<file path="config.mk">
export PLATFORM = ihp-sg13g2
export DESIGN_NAME = sm3_adder_arb
export DESIGN_NICKNAME = d
export VERILOG_FILES = /design/src/rtl/sm3_cfg_pkg.sv /design/src/rtl/sm3_adder.sv /design/src/rtl/sm3_adder_arb.sv
export SDC_FILE = /design/constraint.sdc
export NUM_CORES = 1
export LEC_CHECK = 0
export BUFFER_PORTS_ARGS = -buffer_cell sg13g2_buf_2
export CORE_MARGIN = 17
export CORE_UTILIZATION = 45
export DETAILED_ROUTE_END_ITERATION = 16
export PLACE_DENSITY = 0.76
export SLEW_MARGIN = 20
export SYNTH_ARGS = -nofsm -noshare
export SYNTH_HDL_FRONTEND = slang
export SYNTH_SLANG_ARGS = --single-unit
</file>
<file path="constraint.sdc">
create_clock -name clk -period 5.05 [get_ports clk]
set_clock_uncertainty 0.15 [all_clocks]
set_input_delay 0.2525 -clock clk [delete_from_list [all_inputs] [get_ports clk]]
set_output_delay 0.2525 -clock clk [all_outputs]
set_load 0.03 [all_outputs]
</file>
<file path="src/rtl/sm3_cfg_pkg.sv">
// sm3_cfg: shared configuration for the SM3 datapath blocks.
//
// Holds the default requester count for the adder arbiter, the depth of its
// result FIFO, the 32-bit word type and the helper that derives the requester
// index width from the requester count.
//
// Global define SM3_ADDER_CSA selects the carry-save form of sm3_adder.

package sm3_cfg;

  localparam int SM3_NUM_REQ    = 4;
  localparam int SM3_FIFO_DEPTH = 2;

  typedef logic [31:0] word_t;

  // Index width for n requesters; never narrower than one bit.
  function automatic int sm3_id_w(input int n);
    return (n <= 2) ? 1 : $clog2(n);
  endfunction

endpackage

</file>
<file path="src/rtl/sm3_adder.sv">
// sm3_adder: three-operand 32-bit adder, sum = a + b + c mod 2^32.
//
// Ports:
//   a, b, c : input  32-bit operands
//   sum     : output 32-bit modular sum (purely combinational)
//
// With SM3_ADDER_CSA defined the operands are first compressed by a
// carry-save stage and then resolved by a single carry-propagate add;
// otherwise two chained additions are used. Both forms give identical results.

module sm3_adder
  import sm3_cfg::*;
(
  input  word_t a,
  input  word_t b,
  input  word_t c,
  output word_t sum
);

`ifdef SM3_ADDER_CSA
  word_t              save_vec;
  logic [30:0]        carry_low;

  assign save_vec  = a ^ b ^ c;
  // Only bits 30:0 of the majority vector matter; bit 31 would shift out.
  assign carry_low = (a[30:0] & b[30:0]) | (a[30:0] & c[30:0]) | (b[30:0] & c[30:0]);
  assign sum       = save_vec + {carry_low, 1'b0};
`else
  assign sum = a + b + c;
`endif

endmodule

</file>
<file path="src/rtl/sm3_adder_arb.sv">
// sm3_adder_arb: round-robin arbiter sharing one sm3_adder among NUM_REQ
// requesters, with a 2-entry in-order result FIFO of {id, sum}.
//
// Ports:
//   clk, rst          : clock and synchronous active-high reset
//   req_valid[N]      : requester i presents operands
//   req_a/b/c[32*N]   : operands, requester i in bits [32i+31:32i]
//   req_ready[N]      : one-hot (or zero) grant, operands consumed this cycle
//   res_valid         : FIFO head holds a result
//   res_ready         : downstream accepts the head
//   res_data          : head sum
//   res_id            : head requester index
//   busy              : any request pending or any result buffered

module sm3_adder_arb
  import sm3_cfg::*;
#(
  parameter int NUM_REQ = SM3_NUM_REQ,
  parameter int ID_W    = sm3_id_w(NUM_REQ)
) (
  input  logic                   clk,
  input  logic                   rst,
  input  logic [NUM_REQ-1:0]     req_valid,
  input  logic [32*NUM_REQ-1:0]  req_a,
  input  logic [32*NUM_REQ-1:0]  req_b,
  input  logic [32*NUM_REQ-1:0]  req_c,
  output logic [NUM_REQ-1:0]     req_ready,
  output logic                   res_valid,
  input  logic                   res_ready,
  output logic [31:0]            res_data,
  output logic [ID_W-1:0]        res_id,
  output logic                   busy
);

  localparam int              DEPTH      = SM3_FIFO_DEPTH;
  localparam logic [ID_W-1:0] LAST_RESET = ID_W'(NUM_REQ - 1);

  logic [ID_W-1:0] last_grant;
  logic [1:0]      count;
  logic            rd_ptr;
  logic            wr_ptr;
  word_t           fifo_sum [DEPTH];
  logic [ID_W-1:0] fifo_id  [DEPTH];

  logic [ID_W:0]   pick;
  logic            grant_found;
  logic [ID_W-1:0] grant_idx;
  logic            full;
  logic            can_accept;
  logic            push;
  logic            pop;
  word_t           sel_a;
  word_t           sel_b;
  word_t           sel_c;
  word_t           sum;

  // Search starts just after the previous winner, so each requester is at
  // most NUM_REQ-1 positions away from the head of the search.
  function automatic logic [ID_W:0] rr_pick(input logic [NUM_REQ-1:0] valid,
                                            input logic [ID_W-1:0]    last);
    logic [ID_W:0] result;
    int            idx;
    result = '0;
    for (int k = 1; k <= NUM_REQ; k++) begin
      idx = (int'(last) + k) % NUM_REQ;
      if (!result[ID_W] && valid[idx]) begin
        result = {1'b1, ID_W'(idx)};
      end
    end
    return result;
  endfunction

  assign pick        = rr_pick(req_valid, last_grant);
  assign grant_found = pick[ID_W];
  assign grant_idx   = pick[ID_W-1:0];

  // A full FIFO can still take a request when the head leaves this cycle.
  assign full       = (count == 2'(DEPTH));
  assign can_accept = !full || res_ready;
  assign push       = grant_found && can_accept && !rst;

  always_comb begin
    req_ready = '0;
    for (int i = 0; i < NUM_REQ; i++) begin
      if (push && (grant_idx == ID_W'(i))) begin
        req_ready[i] = 1'b1;
      end
    end
  end

  always_comb begin
    sel_a = '0;
    sel_b = '0;
    sel_c = '0;
    for (int i = 0; i < NUM_REQ; i++) begin
      if (grant_idx == ID_W'(i)) begin
        sel_a = req_a[32*i +: 32];
        sel_b = req_b[32*i +: 32];
        sel_c = req_c[32*i +: 32];
      end
    end
  end

  sm3_adder u_adder (
    .a   (sel_a),
    .b   (sel_b),
    .c   (sel_c),
    .sum (sum)
  );

  // Outputs are forced quiet while reset is asserted.
  assign res_valid = (count != 2'd0) && !rst;
  assign res_data  = rst ? '0 : fifo_sum[rd_ptr];
  assign res_id    = rst ? '0 : fifo_id[rd_ptr];
  assign busy      = (|req_valid) || res_valid;
  assign pop       = res_valid && res_ready;

  // Two-entry FIFO: the 1-bit pointers simply toggle. On a push while full
  // the write slot equals the slot being popped, which is safe because the
  // head has already been presented combinationally this cycle.
  always_ff @(posedge clk) begin
    if (rst) begin
      count      <= 2'd0;
      rd_ptr     <= 1'b0;
      wr_ptr     <= 1'b0;
      last_grant <= LAST_RESET;
      for (int i = 0; i < DEPTH; i++) begin
        fifo_sum[i] <= '0;
        fifo_id[i]  <= '0;
      end
    end else begin
      if (push) begin
        fifo_sum[wr_ptr] <= sum;
        fifo_id[wr_ptr]  <= grant_idx;
        wr_ptr           <= ~wr_ptr;
        last_grant       <= grant_idx;
      end
      if (pop) begin
        rd_ptr <= ~rd_ptr;
      end
      if (push && !pop) begin
        count <= count + 2'd1;
      end else if (pop && !push) begin
        count <= count - 2'd1;
      end
    end
  end

endmodule

</file>
==> results of run 1 <==
[cells by family after synthesis]
group	count (synthesis)
simple gates	507
compound gates	242
buf+inv	121
xor+xnor	112
mux	98
flops	75
other cells	1
[worst paths after layout]
| path | end | depth (start not counted) | startpoint | slack, ps |
|---|---|---|---|---|
| setup reg to reg | fifo_sum[1][31] | 26 | last_grant[1] | 280 |
| hold reg to reg | fifo_sum[0][18] | 2 | fifo_sum[0][18] | 150 |
| setup / recovery | fifo_sum[1][31] | 26 | last_grant[1] | 280 |
| hold / removal | count[1] | 4 | res_ready | 90 |
[through the flow]
stage	worst slack [ps]	TNS (ps)	util (%)	hold slack, ps	std cells
after floorplan	1010	0	-	122	1230
after global placement	74.6	0	57.8	133	1672
after detailed placement	-137	-408	57.8	137	1672
after CTS	139	0	60.0	66.7	1697
after global routing	-19.1	-41.9	60.1	92.3	1703
final	278	0	60.1	88.2	1703
[worst reg2reg max path, delay by kind of cell (launching register included)]
| kind | cells | stage delay [ps] |
|---|---|---|
| multiplexers | 2 | 430 |
| AND/OR/NAND/NOR | 8 | 990 |
| flip-flops | 1 | 250 |
| XOR/XNOR | 2 | 390 |
| AO/OA/AOI/OAI | 10 | 1860 |
| buffers and inverters | 4 | 580 |
[sequential cells by signal, indices dropped and copies added (netlist names), named ones only]
name        flops
count           2
fifo_sum       64
wr_ptr          1
rd_ptr          1
last_grant      2
fifo_id         4
[synth_stat cells, drive strengths merged]
master / instances / share of area, %
nand2: 159 / 6.9
o21ai: 114 / 6.2
nand2b: 103 / 5.6
nor2: 103 / 4.5
xnor2: 97 / 8.4
mux4: 96 / 22
a21oi: 90 / 5.0
buf: 86 / 5.5
dfrbpq: 75 / 22
inv: 35 / 1.1
nand3: 26 / 1.4
nor3: 24 / 1.3
and2: 22 / 1.2
a22oi: 16 / 1.0
nor2b: 15 / 0.84
or2: 15 / 0.81
xor2: 15 / 1.3
nand4: 13 / 0.85
a21o: 11 / 0.86
a221oi: 11 / 0.95
nand3b: 10 / 0.76
nor4: 6 / 0.39
or3: 5 / 0.38
and3: 2 / 0.15
and4: 2 / 0.17
mux2: 2 / 0.22
or4: 2 / 0.17
tiehi: 1 / 0.043
[repair_timing]
item,CTS,global route
pin swaps,1,4
hold buffers,0,0
resized for setup,0,1
endpoints found under the setup margin,1,8
setup buffers,3,6
[cell type report]
class	count	area share, %
inverters	35	0.871
tie cells	75	2.49
clock inverters	5	0.124
multi-input cells	959	54.5
repair buffers	537	21.8
flip-flops and latches	75	16.8
clock buffers	17	3.43
[power groups by stage]
| stage | registers [W] | logic (W) | clock network (W) |
|---|---|---|---|
| 2_1_floorplan | 0.00116 | 0.00202 | 0 |
| 3_3_place_gp | 0.00117 | 0.00253 | 0 |
| 3_5_place_dp | 0.00118 | 0.00259 | 0 |
| 4_1_cts | 0.00117 | 0.00261 | 0.000686 |
| 5_1_grt | 0.00119 | 0.00290 | 0.000710 |
| 6_report | 0.00117 | 0.00261 | 0.000675 |
[routing by layer]
| metal | wire (µm) | vias to the layer above | GRT usage [%] |
|---|---|---|---|
| Metal5 | 1 | - | 0 |
| Metal4 | 1570 | 2 | 0.373 |
| Metal3 | 22200 | 246 | 20.2 |
| Metal2 | 23900 | 4489 | 28.4 |
| Metal1 | - | 5239 | - |
==> results by group, run 1 <==
STA
  • Slew margin rel.: 66.3%
  • Fin. Hold Viols: 0
  • Setup violators final: 0
  • Pins Over Slew Limit: 0
  • Max Fclk: 0.210 GHz
  • Period minus WS final: 4770 ps
  • Worst-Margin Slew: 845 ps
  • Final worst path period share: 94.5%
  • Max-fanout violation count: 1

Critical path
  • Crit path capture type: register
  • Worst Path Max Fanout: 7
  • Startpoint types: register
  • Crit Path Class: reg2reg
  • Critical Path RT: 5060 ps
  • Max incr delay on CP: 340 ps
  • Slowest stage cell, crit path: a221oi_1
  • Arr. time, crit path: 4790 ps
  • CP delay by family, top: compound AO/OA/AOI/OAI gates
  • WP buf/inv: 4
  • Most frequent CP cell: a221oi_1

Finish
  • Multi-input logic area: 11900 µm²
  • Commonest non-fill, non-tap cell in the layout: buf_2
  • Fill count: 1974
  • Post-route cell area: 21900 µm²
  • Share of cells above drive strength 1: 27.9%
  • Most frequent cells in the layout: buf_2 (441), nand2_1 (157), o21ai_1 (114)
  • Final Net Count: 2091
  • Seq. cell area: 3670 µm²
  • Antenna diode count: 0
  • Area Growth Syn to Fin: 30.8%

Die
  • Initial Utilization: 46.0%
  • Number of well taps: 0
  • Die W: 227 µm
  • Die height: 227 µm
  • Die area: 51400 µm²
  • Core area: 36400 µm²
  • I/O pin count: 431
  • Row count: 50

Pwr
  • Switching Power: 0.00174 W
  • Seq pwr share: 26.2%
  • Leakage: 1050 nW
  • PD cells: 204 nW/µm²
  • Cell-internal power: 0.00272 W
  • Peak supply drop: 21.0 mV
  • Total power: 0.00446 W
  • Clock power frac: 15.1%
  • Sw frac: 39.0%
  • Combinational group share of total power: 58.6%

Detailed routing
  • Drt drc: 0
  • Drt first-iter violations: 567
  • Drt pass-1 iters: 5
  • Routed WL per cell: 28.0 µm
  • Post-DR vias/cell: 5.86
  • Antenna Nets Post-Route: 0
  • Final wirelength: 47.7 mm
  • Total number of vias: 9976

Clocking
  • Skew-Pair Late Insertion Delay: 290 ps
  • H-tree lvl count: 4
  • Clock sink count: 75
  • Clk buf depth: 2
  • Clock-pin slew on the worst setup and hold paths: 30 ps
  • Root Buffer: buf_8
  • Total CTS buffers: 17
  • CTS tree: built

Synth
  • Mapped cell area: 16700 µm²
  • Post-synthesis simple-gate area fraction: 25.5%
  • Synth warn: 1
  • Compound-cell area share of the yosys netlist: 14.0%
  • Xor/xnor share of the synthesized area: 9.72%
  • Post-synthesis mux area share: 22.1%
  • Syn_area_per_cell: 14.5 µm²
  • Sequential-to-total area share from yosys stat: 22.0%
  • Flops & latches, synth: 75
  • Distinct cells, synth: 38
  • Cell count after synthesis: 1156
  • Largest family of logic cells by synthesized area: simple AND/OR/NAND/NOR gates

Global routing
  • First-pass GRT wire length: 71.6 mm
  • Total gr overflow: 0
  • Vias in the first global route: 10361
  • Antenna violations before repair: 0
  • Largest net degree at the start of global routing: 17
  • Total track usage: 12.0%

Flow run
  • Max-Cap Viols: 0

Placed design
  • Detailed placement HPWL: 41.9 mm
  • GPL Wtd Cong: 0.701
  • DP Area: 21000 µm²
  • I/O Buffers: 430

Status
  • Status: finished, violations left
  • Failing checks: fanout limit

Min path
  • Hold Path Class: in2reg
No activity file was read; power rests on OpenSTA's default activity.
==> run 2: changes to the inputs <==
==> constraint.sdc (replaced) <==
create_clock -name clk -period 5.1 [get_ports clk]
set_clock_uncertainty 0.15 [all_clocks]
set_input_delay 0.255 -clock clk [delete_from_list [all_inputs] [get_ports clk]]
set_output_delay 0.255 -clock clk [all_outputs]
set_load 0.03 [all_outputs]
==> run 2 against run 1 <==
  * The run still ends with fanout limit unresolved
  * Core utilization up 0.13 points
  * Combinational power hardly changed
  * Critical path depth is 5 higher
  * Highest routed layer is now Metal4
  * Sequential share of layout area hardly changed
  * Critical endpoint is now fifo_sum[0][30]
==> results by group, run 2 (synthesized netlist as in run 1, its figures left out) <==
Pwr
  • Total power: 0.00443 W (was 0.00446 W)
  • Peak supply drop: 7.07 mV (was 21.0 mV)
  • Leakage: 1040 nW (was 1050 nW)
  • PD cells: 202 nW/µm² (was 204 nW/µm²)

Critical path
  • Critical Path RT: 5130 ps (was 5060 ps)
  • Crit Path Class: reg2reg (unchanged)
  • Arr. time, crit path: 4810 ps (was 4790 ps)
  • Max incr delay on CP: 310 ps (was 340 ps)
  • Most frequent CP cell: nand2_1 (was a221oi_1)
  • Startpoint types: register (unchanged)
  • Worst Path Max Fanout: 8 (was 7)
  • Crit path capture type: register (unchanged)
  • Slowest stage cell, crit path: mux4_1 (was a221oi_1)

Placed design
  • I/O Buffers: 430 (unchanged)
  • Placed Cells: 1671 (was 1672)
  • GPL Wtd Cong: 0.689 (was 0.701)
  • Dpl ws: -19.6 ps (was -137 ps)
  • Detailed placement HPWL: 42.4 mm (was 41.9 mm)

Detailed routing
  • Total number of vias: 10001 (was 9976)
  • Routed WL per cell: 28.3 µm (was 28.0 µm)
  • DR WL Metal3: 22.1 mm (was 22.2 mm)
  • Final wirelength: 48.2 mm (was 47.7 mm)
  • Metal4 WL: 1.79 mm (was 1.57 mm)
  • Drt pass-1 iters: 5 (unchanged)
  • Post-route Metal2 wirelength: 24.4 mm (was 23.9 mm)
  • Drt first-iter violations: 478 (was 567)
  • Post-DR vias/cell: 5.88 (was 5.86)
  • Drt drc: 0 (unchanged)
  • Top Layer Used: Metal4 (was Metal5)
  • Antenna Nets Post-Route: 0 (unchanged)

Finish
  • Final Non-Filler Cells: 1702 (was 1703)
  • Area Growth Syn to Fin: 31.0% (was 30.8%)
  • Share of cells above drive strength 1: 28.3% (was 27.9%)
  • Largest register FFs: 64 (unchanged)
  • Reg with most FFs: fifo_sum (unchanged)
  • Antenna diode count: 0 (unchanged)
  • Fill count: 2012 (was 1974)
  • Seq. cell area: 3670 µm² (unchanged)
  • Multi-input logic area: 11900 µm² (about the same)
  • Commonest non-fill, non-tap cell in the layout: buf_2 (unchanged)
  • Most frequent cells in the layout: buf_2 (446), nand2_1 (157), o21ai_1 (114) (was buf_2 (441), nand2_1 (157), o21ai_1 (114))
  • Largest registers: fifo_sum: 64 flops, fifo_id: 4 flops (unchanged)
  • Final Net Count: 2090 (was 2091)

Clocking
  • Total CTS buffers: 17 (unchanged)
  • Clock-pin slew on the worst setup and hold paths: 30 ps (about the same)
  • H-tree lvl count: 4 (unchanged)
  • Root Buffer: buf_8 (unchanged)
  • CTS tree: built (unchanged)
  • Skew-Pair Late Insertion Delay: 300 ps (was 290 ps)
  • Clock sink count: 75 (unchanged)
  • Clk buf depth: 2 (unchanged)

STA
  • Max-fanout violation count: 1 (unchanged)
  • Slew margin rel.: 62.5% (was 66.3%)
  • WHS: 97.8 ps (was 88.2 ps)
  • Fin. Hold Viols: 0 (unchanged)
  • Final setup margin: 316 ps (was 278 ps)
  • Final worst path period share: 93.8% (was 94.5%)
  • Period minus WS final: 4780 ps (was 4770 ps)
  • Post-Route Setup TNS: 0 ps (unchanged)
  • Max Fclk: 0.209 GHz (was 0.210 GHz)
  • RSZ-0062 raised after global routing: no
  • Worst-Margin Slew: 939 ps (was 845 ps)
  • Setup violators final: 0 (unchanged)
  • Pins Over Slew Limit: 0 (unchanged)

Status
  • Status: finished, violations left (unchanged)
  • Failing checks: fanout limit (unchanged)

Die
  • Die height: 227 µm (unchanged)
  • Initial Utilization: 46.0% (unchanged)
  • Number of well taps: 0 (unchanged)
  • Die W: 227 µm (unchanged)
  • Row count: 50 (unchanged)
  • I/O pin count: 431 (unchanged)
  • Die area: 51400 µm² (unchanged)
  • Core area: 36400 µm² (unchanged)

Global routing
  • Largest net degree at the start of global routing: 17 (unchanged)
  • Total gr overflow: 0 (unchanged)
  • First-pass GRT wire length: 71.6 mm (about the same)
  • Antenna violations before repair: 0 (unchanged)
  • Total track usage: 12.1% (was 12.0%)
  • Vias in the first global route: 10372 (was 10361)

Min path
  • Hold Path Class: in2reg (unchanged)

Flow run
  • Max-Cap Viols: 0 (unchanged)
[run 2: final timing paths]
kind	from	endpoint	slack, ps	cells after the start
worst max-delay path	last_grant[1]	fifo_sum[0][30]	320	31
worst max register to register	last_grant[1]	fifo_sum[0][30]	320	31
worst min-delay path	res_ready	count[1]	100	4
worst min register to register	fifo_sum[0][9]	fifo_sum[0][9]	150	2
[run 2: power by group]
part / internal, W / switching [W] / total (W)
Sequential: 0.00109 / 0.0000670 / 0.00116
Combinational: 0.00114 / 0.00145 / 0.00260
Clock: 0.000472 / 0.000201 / 0.000674
Total: 0.00271 / 0.00172 / 0.00443
[run 2: layer usage]
metal   vias up  track usage, %
Metal1     5243               -
Metal2     4494            28.4
Metal5        -               0
Metal4        0           0.577
Metal3      264            20.2
[run 2: area by class of cell]
class	count	share of cell area (%)
Sequential cell	75	16.8
Clock buffer	17	3.42
Inverter	35	0.869
Clock inverter	5	0.124
Timing Repair Buffer	536	21.9
Tie cell	75	2.48
Multi-Input combinational cell	959	54.4
[run 2: timing repair]
action | CTS | global route
endpoints found under the hold margin | 1 | 0
setup buffers | 0 | 8
resized for setup | 0 | 2
endpoints found under the setup margin | 0 | 10
hold buffers | 1 | 0
[run 2: worst max-delay path: cells and delay by family, from the launching register on]
kind | cells | cell delay, ps
xor+xnor | 2 | 300
compound gates | 9 | 920
mux | 2 | 470
simple gates | 9 | 1240
buf+inv | 9 | 1320
flops | 1 | 240
[run 2: through the flow]
stage,instance area [µm²],utilization [%]
6_report,21900,60.3
5_1_grt,21900,60.3
4_1_cts,21800,60.1
3_5_place_dp,21100,57.9
3_3_place_gp,21100,57.9
2_1_floorplan,17300,-
